File: src/rtl/seg7_pkg.sv
// ---------------------------------------------------------------------------
// seg7_pkg
//   Shared definitions for the 7-segment scan controller:
//   - scan_state_t : scan FSM encoding (IDLE / BLANK / SHOW)
//   - SEG_OFF      : all segments and decimal point dark
//   - SEG_0..SEG_9 : common-cathode {g,f,e,d,c,b,a} patterns, high = lit
//   - digit_pattern: maps a BCD value to its segment pattern (10-15 -> off)
// ---------------------------------------------------------------------------
package seg7_pkg;

   typedef enum logic [1:0] {
      ST_IDLE  = 2'd0,   // scanning stopped, display dark
      ST_BLANK = 2'd1,   // start of slot, all digits off (anti-ghosting gap)
      ST_SHOW  = 2'd2    // current digit driven
   } scan_state_t;

   localparam logic [7:0] SEG_OFF = 8'h00;

   // Bit order {g,f,e,d,c,b,a}
   localparam logic [6:0] SEG_0 = 7'h3F;
   localparam logic [6:0] SEG_1 = 7'h06;
   localparam logic [6:0] SEG_2 = 7'h5B;
   localparam logic [6:0] SEG_3 = 7'h4F;
   localparam logic [6:0] SEG_4 = 7'h66;
   localparam logic [6:0] SEG_5 = 7'h6D;
   localparam logic [6:0] SEG_6 = 7'h7D;
   localparam logic [6:0] SEG_7 = 7'h07;
   localparam logic [6:0] SEG_8 = 7'h7F;
   localparam logic [6:0] SEG_9 = 7'h6F;

   function automatic logic [6:0] digit_pattern(input logic [3:0] value);
      logic [6:0] pattern;
      case (value)
         4'd0:    pattern = SEG_0;
         4'd1:    pattern = SEG_1;
         4'd2:    pattern = SEG_2;
         4'd3:    pattern = SEG_3;
         4'd4:    pattern = SEG_4;
         4'd5:    pattern = SEG_5;
         4'd6:    pattern = SEG_6;
         4'd7:    pattern = SEG_7;
         4'd8:    pattern = SEG_8;
         4'd9:    pattern = SEG_9;
         default: pattern = 7'h00;   // 10-15 render as a dark digit
      endcase
      return pattern;
   endfunction

endpackage

File: src/rtl/SevenSEG.sv
// ---------------------------------------------------------------------------
// SevenSEG
//   Combinational 7-segment decoder for a common-cathode digit.
//   Ports:
//     hex  in  5  value to show; 0-9 lit, anything else (10-31) segments off
//     dp   in  1  decimal point, 1 = lit (independent of hex)
//     seg  out 8  {dp,g,f,e,d,c,b,a}, high = lit
// ---------------------------------------------------------------------------
module SevenSEG
   import seg7_pkg::*;
(
   input  logic [4:0] hex,
   input  logic       dp,
   output logic [7:0] seg
);

   always_comb begin
      seg = {dp, 7'h00};
      if (!hex[4]) begin
         seg[6:0] = digit_pattern(hex[3:0]);
      end
   end

endmodule

File: src/rtl/seg7_slot_timer.sv
// ---------------------------------------------------------------------------
// seg7_slot_timer
//   Slot timing for the scan controller. A slot is SLOT_CYC clocks; the first
//   BLANK_CYC of them are the blanking gap. The digit index advances at the
//   end of every slot and wraps after DIGITS-1.
//   Ports:
//     clk         in   1      rising-edge clock
//     rst         in   1      asynchronous active-high reset
//     run         in   1      1 = count; 0 = hold counter and index at 0
//     index       out  IDX_W  digit currently being scanned
//     blank_done  out  1      last clock of the blanking gap
//     slot_done   out  1      last clock of the slot
//     frame_done  out  1      last clock of the slot of digit DIGITS-1
// ---------------------------------------------------------------------------
module seg7_slot_timer #(
   parameter int DIGITS    = 4,
   parameter int SLOT_CYC  = 50000,
   parameter int BLANK_CYC = 16,
   parameter int IDX_W     = (DIGITS > 1) ? $clog2(DIGITS) : 1,
   parameter int CNT_W     = $clog2(SLOT_CYC)
) (
   input  logic             clk,
   input  logic             rst,
   input  logic             run,
   output logic [IDX_W-1:0] index,
   output logic             blank_done,
   output logic             slot_done,
   output logic             frame_done
);

   localparam logic [CNT_W-1:0] LAST_CNT  = CNT_W'(SLOT_CYC - 1);
   localparam logic [CNT_W-1:0] BLANK_END = CNT_W'(BLANK_CYC - 1);
   localparam logic [IDX_W-1:0] LAST_IDX  = IDX_W'(DIGITS - 1);

   logic [CNT_W-1:0] count_reg;
   logic [CNT_W-1:0] count_next;
   logic [IDX_W-1:0] index_reg;
   logic [IDX_W-1:0] index_next;

   always_comb begin
      count_next = count_reg;
      index_next = index_reg;
      if (!run) begin
         // Stopping the scan always restarts from the beginning of slot 0
         count_next = '0;
         index_next = '0;
      end else if (count_reg == LAST_CNT) begin
         count_next = '0;
         index_next = (index_reg == LAST_IDX) ? '0 : index_reg + 1'b1;
      end else begin
         count_next = count_reg + 1'b1;
      end
   end

   always_ff @(posedge clk or posedge rst) begin
      if (rst) begin
         count_reg <= '0;
         index_reg <= '0;
      end else begin
         count_reg <= count_next;
         index_reg <= index_next;
      end
   end

   assign index      = index_reg;
   assign blank_done = run && (count_reg == BLANK_END);
   assign slot_done  = run && (count_reg == LAST_CNT);
   assign frame_done = slot_done && (index_reg == LAST_IDX);

endmodule

File: src/rtl/seg7_scan_ctrl.sv
// ---------------------------------------------------------------------------
// seg7_scan_ctrl
//   Time-multiplexed scan controller for a DIGITS-wide common-cathode
//   7-segment bank. The application loads a digit/dp image through a
//   valid/ready handshake into a shadow buffer; the shadow is copied to the
//   display buffer only at a frame boundary (or while idle) so a frame never
//   mixes two images. Each digit slot starts with a blanking gap.
//   Ports:
//     clk          in   1         rising-edge clock
//     rst          in   1         asynchronous active-high reset
//     enable       in   1         1 = scan; 0 = display dark, scan held
//     lz_suppress  in   1         1 = blank leading zeros
//     load_valid   in   1         new image offered
//     load_ready   out  1         image can be accepted (no image pending)
//     load_digits  in   4*DIGITS  digit i at [4i+3:4i]; 10-15 = digit off
//     load_dp      in   DIGITS    decimal point per digit, 1 = lit
//     seg_out      out  8         {dp,g..a}, high = lit (registered)
//     dig_en       out  DIGITS    one-hot digit enable, high = on (registered)
// ---------------------------------------------------------------------------
module seg7_scan_ctrl
   import seg7_pkg::*;
#(
   parameter int DIGITS    = 4,
   parameter int SLOT_CYC  = 50000,
   parameter int BLANK_CYC = 16
) (
   input  logic                  clk,
   input  logic                  rst,
   input  logic                  enable,
   input  logic                  lz_suppress,
   input  logic                  load_valid,
   output logic                  load_ready,
   input  logic [4*DIGITS-1:0]   load_digits,
   input  logic [DIGITS-1:0]     load_dp,
   output logic [7:0]            seg_out,
   output logic [DIGITS-1:0]     dig_en
);

   localparam int IDX_W = (DIGITS > 1) ? $clog2(DIGITS) : 1;

   // ------------------------------------------------------------------
   // State and buffers
   // ------------------------------------------------------------------
   scan_state_t          state_reg;
   scan_state_t          state_next;

   logic [4*DIGITS-1:0]  shadow_digits_reg;
   logic [DIGITS-1:0]    shadow_dp_reg;
   logic [4*DIGITS-1:0]  display_digits_reg;
   logic [DIGITS-1:0]    display_dp_reg;
   logic                 pending_reg;
   logic                 pending_next;
   logic                 load_ready_reg;

   logic [7:0]           seg_reg;
   logic [7:0]           seg_next;
   logic [DIGITS-1:0]    dig_en_reg;
   logic [DIGITS-1:0]    dig_en_next;

   // ------------------------------------------------------------------
   // Slot timing
   // ------------------------------------------------------------------
   logic                 timer_run;
   logic [IDX_W-1:0]     digit_index;
   logic                 blank_done;
   logic                 slot_done;
   logic                 frame_done;

   // The timer only advances while actively scanning; dropping enable clears
   // it on the same edge the FSM returns to IDLE.
   assign timer_run = enable && (state_reg != ST_IDLE);

   seg7_slot_timer #(
      .DIGITS    (DIGITS),
      .SLOT_CYC  (SLOT_CYC),
      .BLANK_CYC (BLANK_CYC),
      .IDX_W     (IDX_W)
   ) u_slot_timer (
      .clk        (clk),
      .rst        (rst),
      .run        (timer_run),
      .index      (digit_index),
      .blank_done (blank_done),
      .slot_done  (slot_done),
      .frame_done (frame_done)
   );

   // ------------------------------------------------------------------
   // Leading-zero detection on the display image.
   // blank_lead[i]: digit i and every digit above it are zero. Digit 0 is
   // never suppressed so an all-zero image still shows a single "0".
   // ------------------------------------------------------------------
   logic [DIGITS-1:0] nonzero;
   logic [DIGITS-1:0] blank_lead;

   for (genvar gi = 0; gi < DIGITS; gi++) begin : g_lead
      assign nonzero[gi]    = |display_digits_reg[gi*4 +: 4];
      assign blank_lead[gi] = (gi != 0) && !(|(nonzero >> gi));
   end

   // ------------------------------------------------------------------
   // Current-digit selection and decode
   // ------------------------------------------------------------------
   logic [3:0]        digit_sel;
   logic              dp_sel;
   logic              lead_sel;
   logic [DIGITS-1:0] digit_onehot;
   logic [7:0]        seg_raw;
   logic [7:0]        seg_shown;

   always_comb begin
      digit_sel    = '0;
      dp_sel       = 1'b0;
      lead_sel     = 1'b0;
      digit_onehot = '0;
      for (int i = 0; i < DIGITS; i++) begin
         if (digit_index == IDX_W'(i)) begin
            digit_sel       = display_digits_reg[i*4 +: 4];
            dp_sel          = display_dp_reg[i];
            lead_sel        = blank_lead[i];
            digit_onehot[i] = 1'b1;
         end
      end
   end

   SevenSEG u_decoder (
      .hex (({1'b0, digit_sel})),
      .dp  (dp_sel),
      .seg (seg_raw)
   );

   // Suppressed leading zeros lose segments a-g but keep their decimal point
   assign seg_shown = (lz_suppress && lead_sel) ? {seg_raw[7], 7'h00} : seg_raw;

   // ------------------------------------------------------------------
   // Scan FSM
   // ------------------------------------------------------------------
   always_comb begin
      state_next = state_reg;
      if (!enable) begin
         state_next = ST_IDLE;
      end else begin
         case (state_reg)
            ST_IDLE:  state_next = ST_BLANK;
            ST_BLANK: if (blank_done) state_next = ST_SHOW;
            ST_SHOW:  if (slot_done)  state_next = ST_BLANK;
            default:  state_next = ST_IDLE;
         endcase
      end
   end

   // Output image for the next clock. Gating with enable makes the display
   // go dark on the same edge the FSM leaves SHOW for IDLE.
   always_comb begin
      seg_next    = SEG_OFF;
      dig_en_next = '0;
      if (enable && (state_reg == ST_SHOW)) begin
         seg_next    = seg_shown;
         dig_en_next = digit_onehot;
      end
   end

   always_ff @(posedge clk or posedge rst) begin
      if (rst) begin
         state_reg  <= ST_IDLE;
         seg_reg    <= SEG_OFF;
         dig_en_reg <= '0;
      end else begin
         state_reg  <= state_next;
         seg_reg    <= seg_next;
         dig_en_reg <= dig_en_next;
      end
   end

   // ------------------------------------------------------------------
   // Load handshake and double buffering
   // ------------------------------------------------------------------
   logic accept;
   logic transfer;

   assign accept   = load_valid && load_ready_reg;
   // Shadow moves to display only between frames, or at any time when idle.
   // accept and transfer are mutually exclusive: accept needs pending low.
   assign transfer = pending_reg && ((state_reg == ST_IDLE) || frame_done);

   always_comb begin
      pending_next = pending_reg;
      if (accept) begin
         pending_next = 1'b1;
      end else if (transfer) begin
         pending_next = 1'b0;
      end
   end

   always_ff @(posedge clk or posedge rst) begin
      if (rst) begin
         shadow_digits_reg  <= '0;
         shadow_dp_reg      <= '0;
         display_digits_reg <= '0;
         display_dp_reg     <= '0;
         pending_reg        <= 1'b0;
         load_ready_reg     <= 1'b1;
      end else begin
         if (accept) begin
            shadow_digits_reg <= load_digits;
            shadow_dp_reg     <= load_dp;
         end
         if (transfer) begin
            display_digits_reg <= shadow_digits_reg;
            display_dp_reg     <= shadow_dp_reg;
         end
         pending_reg    <= pending_next;
         load_ready_reg <= !pending_next;
      end
   end

   assign load_ready = load_ready_reg;
   assign seg_out    = seg_reg;
   assign dig_en     = dig_en_reg;

endmodule

File: config.mk
export PLATFORM = asap7
export DESIGN_NAME = seg7_scan_ctrl
export DESIGN_NICKNAME = d
export VERILOG_FILES = /design/src/rtl/seg7_pkg.sv /design/src/rtl/SevenSEG.sv /design/src/rtl/seg7_slot_timer.sv /design/src/rtl/seg7_scan_ctrl.sv
export SDC_FILE = /design/constraint.sdc
export NUM_CORES = 1
export LEC_CHECK = 0
export BUFFER_PORTS_ARGS = -buffer_cell BUFx2_ASAP7_75t_R
export CORE_ASPECT_RATIO = 0.8
export CORE_MARGIN = 1.2
export CORE_UTILIZATION = 40
export CORNER = TC
export DETAILED_ROUTE_END_ITERATION = 10
export GPL_TIMING_DRIVEN = 0
export HOLD_SLACK_MARGIN = 3.0
export PLACE_DENSITY = 0.62
export SYNTH_ARGS = -nofsm -noshare
export SYNTH_HDL_FRONTEND = slang
export SYNTH_SLANG_ARGS = --single-unit
File: constraint.sdc
# times in ps, capacitances in fF
create_clock -name clk -period 286 [get_ports clk]
set_input_delay 28.6 -clock clk [delete_from_list [all_inputs] [get_ports clk]]
set_output_delay 28.6 -clock clk [all_outputs]
set_load 2 [all_outputs]
Yosys cells after proc, flatten, opt, wreduce, memory -nomap -nowiden:

Memories as Yosys holds them, arrays and structs flattened.
Index checks and enable logic that the tools add are counted.

* register bits: 74
* bits in read-only memories: 112
* output and inout port bits: 13
* logic and storage cells: 73
* memories: 1

Memory list
* (no name shown): depth 16, bits a word 7, read ports 1, clocked after Yosys merged registers in 0, wr ports 0, line seg7_pkg.sv:33 `case (value)`

* add/sub/neg operators: 2
* equal/unequal tests: 10
* multiplexer cells: 29
* reductions and logical operators: 20

Operators by type and width (number)
* two-way mux 16 bit: 2
* two-way mux 4 bit: 5
* adder 16 x 1 -> 16 bit (second input constant): 1
* equality test 16 bit (second input constant): 1
* equality test 16 x 4 -> 1 bit (second input constant): 1
* two-way mux 1 bit: 13
* two-way mux 2 bit: 6
* OR reduction 12 bit: 1
* logical AND 1 bit: 8
* two-way mux 8 bit: 1
* OR reduction 8 bit: 1
* two-way mux 7 bit: 1
* equality test 2 bit (second input constant): 3
* case mux 2 bit (3 select lines): 1
* equality test 2 x 1 -> 1 bit (second input constant): 2
* logical NOT 1 bit: 4
* logical NOT 2 bit: 2
* OR reduction 4 bit: 1
* inequality test 3 x 2 -> 1 bit (second input constant): 1
* inequality test 3 bit (second input constant): 1
* adder 2 x 1 -> 2 bit (second input constant): 1
* inequality test 2 bit (second input constant): 1
* AND reduction 2 bit: 1
* nonzero test 2 bit: 1
* logical OR 1 bit: 1

Logic depth before layout (Yosys ltp):

Gate-level depths: netlist (run 1).

* word-level depth: 9
* mapped depth: 7
* mapped depth without buffers: 5

Cells and area by module:

Synthesis (run 1) repeated with hierarchy kept, for this count alone.

* cell total of the unflattened synthesis: 395
* area total of the unflattened synthesis: 56.483 µm²

Modules (own cells, without submodules)
* seg7_scan_ctrl: times used 1, cells an instance 270, area an instance 39.293 µm²
* seg7_slot_timer: times used 1, cells an instance 94, area an instance 14.274 µm²
* SevenSEG: times used 1, cells an instance 31, area an instance 2.916 µm²

Least setup slack after synthesis (run 1):

OpenSTA, ideal clock, no wires.

* path kind: reg-to-reg
* start point: register u_slot_timer.count_reg[0]
* end point: register display_digits_reg[12]
* setup time: 18.8 ps
* arrival: 307.0 ps
* required time: 267.2 ps
* setup slack: -39.8 ps
* stages on the path, launching flop included: 7
* buffers on the path: 2
* period minus slack after synthesis: 325.8 ps
* cells stage by stage: DFFASRHQNx1 > OR4x1 > BUFx6f > OR5x2 > OAI21x1 > BUFx6f > OA21x2

* cells in the longest elaborated chain, start to end: 5

Ends and longest elaborated chain
* from (decl): line seg7_slot_timer.sv:35 `logic [CNT_W-1:0] count_reg;`
* from (signal assigned): line seg7_slot_timer.sv:60 `count_reg <= count_next;`
* equality test 16 bit: line seg7_slot_timer.sv:67 `assign slot_done = run && (count_reg == LAST_CNT);`
* logical AND 1 bit: line seg7_slot_timer.sv:67
* logical AND 1 bit: line seg7_slot_timer.sv:68 `assign frame_done = slot_done && (index_reg == LAST_IDX);`
* logical OR 1 bit: line seg7_scan_ctrl.sv:184 `assign transfer = pending_reg && ((state_reg == ST_IDLE) || frame_done);`
* logical AND 1 bit: line seg7_scan_ctrl.sv:184
* to (signal assigned): line seg7_scan_ctrl.sv:209 `display_digits_reg <= shadow_digits_reg;`
* to (decl): line seg7_scan_ctrl.sv:49 `logic [4*DIGITS-1:0] display_digits_reg;`

No other way between the ends.
A chain may end at the register's enable or synchronous reset.

Worst setup path after layout (run 1):

* start point: register u_slot_timer.count_reg[6]
* end point: register display_digits_reg[1]

Same word-level chain as after synthesis.

==> summary.txt, run 1 <==
Clock tree
  • Clock Tree Buf Depth: 2
  • Clock transition at the registers of the reported paths: 23 ps
  • Root Buffer: BUFx4
  • CTS tree: done
  • Number of CTS-inserted buffers: 9
  • Clk sinks: 74
  • Clock latency on the worst-skew pair: 64 ps
  • H-tree depth: 3

Setup path
  • Endpoint class of the critical path: register
  • Crit Path Class: register to register
  • Critical Path Source Type: register
  • CP arrival: 350 ps
  • Req. time, crit path: between 300 and 400 ps
  • CP startpoint: u_slot_timer.count_reg[6]
  • CP max FO: 5
  • R2R Path Start: u_slot_timer.count_reg[6]

Route
  • Final WL: 947 um
  • Pre-antenna DRT Iters: 2
  • Post-detailed-route wirelength per cell: 1.558 um
  • DR iter-0 viols: 58
  • DRC violations left: 0
  • Routed vias: 3,645
  • Routed Antenna Nets: 0
  • Drt via density: about 6

Status
  • Failing checks: negative setup slack
  • Outcome: finished with violations

STA
  • Fmax: 3291 MHz
  • Worst Skew: 4.599 ps
  • Least-Margin Pin Slew: 122.0 ps
  • Final Max Slew Viols: 0
  • Fin crit share: 106.2%
  • RSZ-0062 raised after global routing: yes
  • Final setup fails: 21
  • Setup TNS: -198.3 ps
  • Final WS setup: -17.83 ps
  • Final hold vios: 0
  • Fin crit period: 303.8 ps
  • Relative slew slack: 61.88%

Place
  • Weighted congestion reported at the end of routability-driven placement: around 0.54
  • Dpl hpwl: 678.8 um
  • Post-Place Cell Area: 61.99 um^2
  • Number of port buffers: 36
  • Placed cells: 523

Logic synthesis
  • Mapped Cells: 338
  • Post-Syn Area: 52.71 um^2
  • Avg Cell Area, Syn: 0.1559 um^2
  • Seq cells post-synth: 74
  • Synth warn: 1
  • Sequential cell area fraction in the yosys report: 53.22%
  • Cell variety after synth: 28

Final layout
  • Commonest non-fill, non-tap cell in the layout: BUFx2
  • Layout cell share with drive strength beyond 1: 41.95%
  • Area growth, synth to finish: 31.92%
  • Fin util: 54.62%
  • Final non-filler cell area: 69.53 um^2
  • Post-route insts no fill: 608
  • ANT cells: 0
  • Number of fill cells: 693
  • Most frequent cells in the layout: BUFx2 (85), DFFASRHQNx1 (74), TIEHIx1 (74), NAND2x1 (51), OA21x2 (33)
  • Nets: 554

Die
  • Die area: 192.9 um^2
  • Cell row count: 37
  • I/O pin count: 38
  • Initial core utilization: 41.40%
  • Die Height: between 10 and 15 um
  • Die Wd: 15.23 um
  • Core Area: about 130 um^2

Global route
  • Largest net degree at the start of global routing: 29
  • First-pass GRT wire length: 1542 um
  • GRT Residual Overflow: 0
  • Vias in the first global route: ~3,300
  • GRT Overall Usage: 6.170%

Worst hold path
  • Worst hold path type: primary input to register
  • HP Start: enable

Power and ir drop
  • PwrDens: 10,840 nW/um^2
  • Leak Pwr: roughly 53 nW
  • Peak VDD IR: 0.003584 V

Flow run
  • Max-cap viol count: 0
## routing by layer
metal | track usage [%] | up-vias | wire length [um]
M1 | - | 1445 | -
M2 | 14.96 | 2053 | 424
M3 | 11.00 | 128 | 431
M4 | 3.190 | 19 | 73
M5 | 1.439 | 0 | 18
M6 | 0 | 0 | 0
M7 | 0 | - | 0
## timing repair
action                                  4_1_cts  5_1_grt
hold buffers                                 42        0
pin swaps                                    10       14
resized for setup                             6        8
endpoints found under the hold margin        50        0
setup buffers                                12       13
gates cloned                                  1        2
endpoints found under the setup margin       35       40
## metrics by stage
| stage | total power [mW] | worst slack, ps | hold WS, ps |
|---|---|---|---|
| 2_1_floorplan | 0.5125 | -36.01 | 39.27 |
| 3_3_place_gp | 0.5384 | -60.21 | 55.74 |
| 3_5_place_dp | 0.5426 | -60.94 | 55.84 |
| 4_1_cts | 0.7569 | -30.04 | 3.917 |
| 5_1_grt | 0.7830 | -23.73 | 3.721 |
| 6_report | 0.7541 | -17.83 | 6.233 |
## worst paths after layout
path                                              to  slack [ps]  depth (start not counted)
setup / recovery               display_digits_reg[1]         -18                          6
hold / removal             u_slot_timer.count_reg[1]           6                          3
setup reg to reg               display_digits_reg[1]         -18                          6
hold reg to reg                display_digits_reg[9]          55                          1
max in group asynchronous                 load_ready         157                          5
min in group asynchronous  u_slot_timer.count_reg[2]           6                          3
## critical path, cell delays in order (launching register included)
cell,delay (ps)
DFFASRHQNx1,73
OR5x1,61
OR5x1,56
OA21x2,37
BUFx6f,25
AND2x4,19
AOI21x1,11
## area by class of cell
| type | instances | area (um^2) | area share (%) |
|---|---|---|---|
| buffer | 13 | 1.283 | 1.845 |
| clock buffer | 11 | 1.268 | 1.824 |
| clock inverter | 5 | 0.4520 | 0.6500 |
| inverter | 29 | 1.298 | 1.866 |
| multi-input combinational | 220 | 22.76 | 32.73 |
| sequential | 74 | 28.05 | 40.34 |
| tap | 74 | 2.158 | 3.103 |
| tie | 74 | 3.237 | 4.655 |
| timing repair buffer | 108 | 9.025 | 12.98 |
## cell usage after synthesis
cell type	instances	area [um^2]
DFFASRHQNx1	74	28.05
AO22x1	1	0.1312
TIEHIx1	1	0.04374
XOR2x2	4	0.6415
AND5x1	1	0.1166
OR4x1	7	0.7144
AND2x2	22	1.925
AOI211x1	3	0.5249
AO21x1	6	0.5249
AND3x1	23	2.012
AO211x2	2	0.4666
BUFx6f	3	0.4374
INVx1	29	1.268
XNOR2x2	1	0.1604
OA21x2	33	3.368
OR2x4	1	0.1166
OAI21x1	6	0.6998
OAI22x1	1	0.1458
OA211x2	12	1.400
OR5x1	2	0.2333
OR3x1	8	0.6998
OR2x2	8	0.6998
AOI21x1	18	2.100
OR5x2	1	0.1312
AND4x1	3	0.3062
NAND2x1	51	4.461
BUFx2	11	0.8019
NOR2x1	6	0.5249
## power breakdown
group          internal (mW)  switching [mW]
Combinational          0.119          0.0979
Sequential             0.297          0.0412
Clock                 0.0888           0.110
Total                  0.504           0.250
## cell families after synthesis
group | synth area share, %
flops | 53.22
simple gates | 22.66
buf+inv | 4.758
compound gates | 17.76
other cells | 0.08299
xor+xnor | 1.521
Note: power is estimated with default switching activity, not from simulation.
==> inputs of run 2 (changes only) <==
CORE_ASPECT_RATIO = 0.9   (was 0.8)
==> summary.txt, run 2 (synthesized netlist as in run 1, its figures left out) <==
Flow run
  • Max-cap viol count: 0

STA
  • Final WS setup: -15.59 ps
  • Fin crit share: 105.5%
  • Relative slew slack: 76.38%
  • Final Max Slew Viols: 0
  • Worst Skew: 4.442 ps
  • Fmax: 3316 MHz
  • Least-Margin Pin Slew: 75.58 ps
  • Final setup fails: 16
  • Fin crit period: 301.6 ps
  • RSZ-0062 raised after global routing: yes
  • Final hold vios: 0

Global route
  • GRT Overall Usage: 6.297%
  • GRT Residual Overflow: 0
  • Largest net degree at the start of global routing: 24
  • Vias in the first global route: about 3,400
  • First-pass GRT wire length: 1587 um

Route
  • Post-detailed-route wirelength per cell: 1.559 um
  • DR iter-0 viols: 92
  • Routed vias: 3,631
  • Pre-antenna DRT Iters: 4
  • Routed Antenna Nets: 0
  • Final WL: 951 um
  • Drt via density: 5.952
  • DRC violations left: 0

Power and ir drop
  • Sequential power share: 45.1%
  • Gate power share: roughly 29%
  • Sw frac: 34.81%
  • Total power: 749.5 uW
  • P_sw: 260.9 uW
  • Leak Pwr: 52.37 nW
  • Clk pwr share: 25.6%
  • PwrDens: between 10,000 and 15,000 nW/um^2
  • Peak VDD IR: 0.002634 V
  • Int Pwr: 488.5 uW

Clock tree
  • Clock transition at the registers of the reported paths: approximately 24 ps
  • Root Buffer: BUFx4
  • H-tree depth: 3
  • Clock Tree Buf Depth: 2
  • Clock latency on the worst-skew pair: 65 ps
  • Clk sinks: 74
  • Number of CTS-inserted buffers: 9
  • CTS tree: done

Setup path
  • Endpoint class of the critical path: register
  • CP most frequent cell: OR5x1
  • Highest cell delay on the worst timing path: approximately 74 ps
  • CP arrival: 348 ps
  • Critical-path top delay cell: DFFASRHQNx1
  • CP max FO: 5
  • Critical Path Source Type: register
  • Cell family contributing the most delay on the critical path: simple AND/OR/NAND/NOR gates
  • Crit Path Class: register to register
  • Crit path cell chain: OR5x1 > OR5x1 > OA21x2 > BUFx6f > AND2x4 > AOI21x1
  • Req. time, crit path: ~330 ps
  • Buf/Inv on CP: 1

Final layout
  • Most frequent cells in the layout: BUFx2 (86), DFFASRHQNx1 (74), TIEHIx1 (74), NAND2x1 (51), OA21x2 (33)
  • Area growth, synth to finish: 32.31%
  • Commonest non-fill, non-tap cell in the layout: BUFx2
  • Post-route insts no fill: just over 600
  • Nets: 552
  • Layout cell share with drive strength beyond 1: 41.73%
  • ANT cells: 0

Die
  • Die Height: 13.29 um
  • Initial core utilization: 41.57%
  • Die Wd: between 10 and 15 um
  • I/O pin count: 38
  • Die area: a little under 200 um^2
  • Cell row count: 39
  • Core Area: 126.8 um^2

Place
  • Dpl hpwl: 682.8 um
  • Placed cells: 528
  • Weighted congestion reported at the end of routability-driven placement: 0.5442
  • Number of port buffers: 36
  • Dpl ws: -62.05 ps

Worst hold path
  • Worst hold path type: primary input to register

Status
  • Failing checks: negative setup slack
  • Outcome: finished with violations
-- run 2: cell count changes in the layout (fill, tap and decap cells not counted), sizes merged --
cell and delta:
INV +1, CKINVDC +1, BUF -4
-- run 2: worst paths after layout --
kind | startpoint | slack [ps] | endpoint | cells after the start
max | u_slot_timer.count_reg[6] | -16 | display_digits_reg[7] | 6
min | enable | 6 | u_slot_timer.count_reg[1] | 3
max reg2reg | u_slot_timer.count_reg[6] | -16 | display_digits_reg[7] | 6
min reg2reg | shadow_digits_reg[5] | 56 | display_digits_reg[5] | 1
max in group asynchronous | rst | 137 | load_ready | 7
min in group asynchronous | rst | 8 | dig_en[1] | 4
-- run 2: routing by layer --
layer	vias to the layer above	wire, um	GRT usage [%]	share of wire [%]
M7	-	0	0	0
M6	0	0	0	0
M5	0	25	2.370	2.6
M4	23	65	2.225	6.8
M3	127	433	11.39	46
M2	2040	427	15.18	45
M1	1441	-	-	-
-- run 2: cell type report --
| cell class | instances | area, um^2 |
|---|---|---|
| clock inverters | 7 | 0.8456 |
| inverters | 29 | 1.298 |
| repair buffers | 106 | 8.894 |
| flip-flops and latches | 74 | 28.05 |
| clock buffers | 9 | 0.9185 |
| multi-input cells | 220 | 22.93 |
| tie cells | 74 | 3.237 |
| well taps | 78 | 2.274 |
| fillers | 668 | 57.07 |
| plain buffers | 13 | 1.283 |
-- run 2: per-stage QoR --
stage	setup TNS, ps	instance area, um^2	utilization [%]	hold WS (ps)
2_1_floorplan	-561.3	56.63	-	39.27
3_3_place_gp	-1185	61.53	48.52	55.80
3_5_place_dp	-1186	62.34	49.17	47.59
4_1_cts	-474.0	68.38	53.93	3.373
5_1_grt	-343.5	69.74	55.00	4.021
6_report	-188.1	69.74	55.00	5.964
-- run 2: worst reg2reg max path, stage by stage, from the launching register on --
cell and delay, ps:
DFFASRHQNx1 74, OR5x1 63, OR5x1 57, OA21x2 35, BUFx6f 24, AND2x4 21, AOI21x1 11
-- run 2: power groups by stage --
stage                     Clock, mW  Sequential, mW  Combinational (mW)
after floorplan                   0           0.338               0.174
after global placement            0           0.346               0.193
after detailed placement          0           0.345               0.198
after CTS                     0.195           0.338               0.216
after global routing          0.206           0.342               0.232
final                         0.192           0.338               0.220
-- run 2: repair_timing --
item | in CTS | in global routing
hold buffers | 43 | 0
pin swaps | 5 | 12
resized for setup | 4 | 9
setup endpoints to repair | 35 | 39
cloned | 1 | 1
hold endpoints to repair | 39 | 0
setup buffers | 10 | 12
==> inputs of run 3 (changes only) <==
CORE_ASPECT_RATIO = default   (was 0.9)
==> summary.txt, run 3 (synthesized netlist as in run 1, its figures left out) <==
Die
  • Core Area: 126.1 um^2
  • Die Height: 13.88 um
  • I/O pin count: 38
  • Die Wd: 13.88 um
  • Initial core utilization: 41.79%
  • Die area: 192.6 um^2
  • Cell row count: 41

Setup path
  • Endpoint class of the critical path: register
  • Reg2reg setup slack: -6 ps
  • Req. time, crit path: 331 ps
  • Critical Path Source Type: register
  • CP max FO: 5
  • R2r endpoint: display_digits_reg[5]
  • R2R depth: 6
  • Crit Path Class: register to register
  • R2R Path Start: u_slot_timer.count_reg[8]
  • CP arrival: 337 ps

Final layout
  • Commonest non-fill, non-tap cell in the layout: BUFx2
  • Number of fill cells: 691
  • Storage cell area: between 20 and 30 um^2
  • Most frequent cells in the layout: BUFx2 (87), DFFASRHQNx1 (74), TIEHIx1 (74), NAND2x1 (51), OA21x2 (33)
  • Area of the multi-input gates: between 20 and 25 um^2
  • Layout cell share with drive strength beyond 1: 41.87%
  • ANT cells: 0
  • Nets: 555
  • Area growth, synth to finish: 32.89%

Place
  • Number of port buffers: 36
  • Dpl hpwl: 652.9 um
  • Weighted congestion reported at the end of routability-driven placement: between 0.5 and 0.6

Global route
  • GRT Overall Usage: 6.312%
  • First-pass GRT wire length: 1593 um
  • Largest net degree at the start of global routing: 32
  • Vias in the first global route: between 3,000 and 4,000
  • M3 GRT Util: 11.89%
  • GRT busiest layer: M2
  • GRT Residual Overflow: 0
  • Routing usage on M4: 2.083%
  • GR Util M2: around 15%

STA
  • RSZ-0062 raised after global routing: yes
  • Final hold vios: 0
  • Fin crit share: 102.3%
  • Relative slew slack: 67.51%
  • Fmax: between 3000 and 4000 MHz
  • WHS: 7.522 ps
  • Final setup fails: 13
  • Least-Margin Pin Slew: roughly 100 ps
  • Final Max Slew Viols: 0
  • Worst Skew: 4.275 ps
  • Final WS setup: -6.442 ps
  • Fin crit period: slightly below 300 ps

Clock tree
  • Root Buffer: BUFx4
  • Number of CTS-inserted buffers: 9
  • H-tree depth: 3
  • CTS tree: done
  • Clk sinks: 74
  • Clock latency on the worst-skew pair: 63 ps
  • Clock Tree Buf Depth: 2
  • Clock transition at the registers of the reported paths: 23 ps

Status
  • Failing checks: negative setup slack
  • Outcome: finished with violations

Power and ir drop
  • Leak Pwr: 53.20 nW
  • PwrDens: 10,980 nW/um^2
  • Peak VDD IR: approximately 0.003 V
  • Total power: around 770 uW

Worst hold path
  • Worst hold path type: primary input to register
  • WHS Endpoint: u_slot_timer.count_reg[1]
  • HP Start: enable
  • Hold depth: 3

Flow run
  • Max-cap viol count: 0

Route
  • Routed vias: 3,650
  • DRC violations left: 0
  • Pre-antenna DRT Iters: 3
  • Final WL: 950 um
  • Post-detailed-route wirelength per cell: roughly 1.5 um
  • Drt via density: 5.916
  • DR iter-0 viols: 55
  • Routed Antenna Nets: 0
run 3: report_power, final:
part           internal, mW  switching (mW)
Sequential            0.297          0.0417
Combinational         0.122          0.0981
Clock                 0.102           0.108
run 3: routing by layer:
layer,up-vias,wire (um),part of all wire (%)
M1,1447,-,-
M2,2029,408,43
M3,151,451,47
M4,23,67,7.1
M5,0,22,2.3
M6,0,0,0
M7,-,0,0
run 3: final cells by class:
class,instances,area share (%)
Sequential cell,74,40.05
Multi-Input combinational cell,220,32.72
Timing Repair Buffer,109,12.95
Tie cell,74,4.621
Tap cell,82,3.414
Clock buffer,13,2.206
Inverter,29,1.853
Buffer,13,1.832
Clock inverter,3,0.3539
run 3: how the worst max path moves through the flow:
stage	startpoint	to	slack, ps	cells past startpoint
2_1_floorplan	u_slot_timer.count_reg[0]	display_digits_reg[12]	-36	6
3_3_place_gp	u_slot_timer.count_reg[0]	display_dp_reg[1]	-56	6
3_5_place_dp	u_slot_timer.count_reg[0]	display_digits_reg[6]	-60	6
4_1_cts	u_slot_timer.count_reg[1]	display_digits_reg[13]	-18	7
5_1_grt	u_slot_timer.count_reg[8]	display_digits_reg[8]	-10	6
6_report	u_slot_timer.count_reg[8]	display_digits_reg[5]	-6	6
run 3: critical path: stages (launching register included):
cell,delay [ps]
DFFASRHQNx1,73
OR5x1,55
OR5x1,54
OA21x2,36
BUFx6f,24
AND2x4,20
AOI21x1,11
run 3: timing repair:
action,4_1_cts,5_1_grt
setup buffers,16,9
resized for setup,6,8
endpoints found under the hold margin,44,0
hold buffers,43,0
setup endpoints to repair,35,38
gates cloned,2,1
pin swaps,6,13
run 3: stage by stage:
stage	std cells	area (um^2)	utilization, %	worst slack (ps)	setup TNS, ps
after global routing	617	70.04	55.53	-9.777	-103.1
after floorplan	411	56.63	-	-36.01	-561.3
after global placement	529	61.64	48.87	-56.18	-1122
final	617	70.04	55.53	-6.442	-56.46
after detailed placement	531	62.29	49.38	-60.32	-1217
after CTS	608	68.96	54.68	-17.66	-285.2
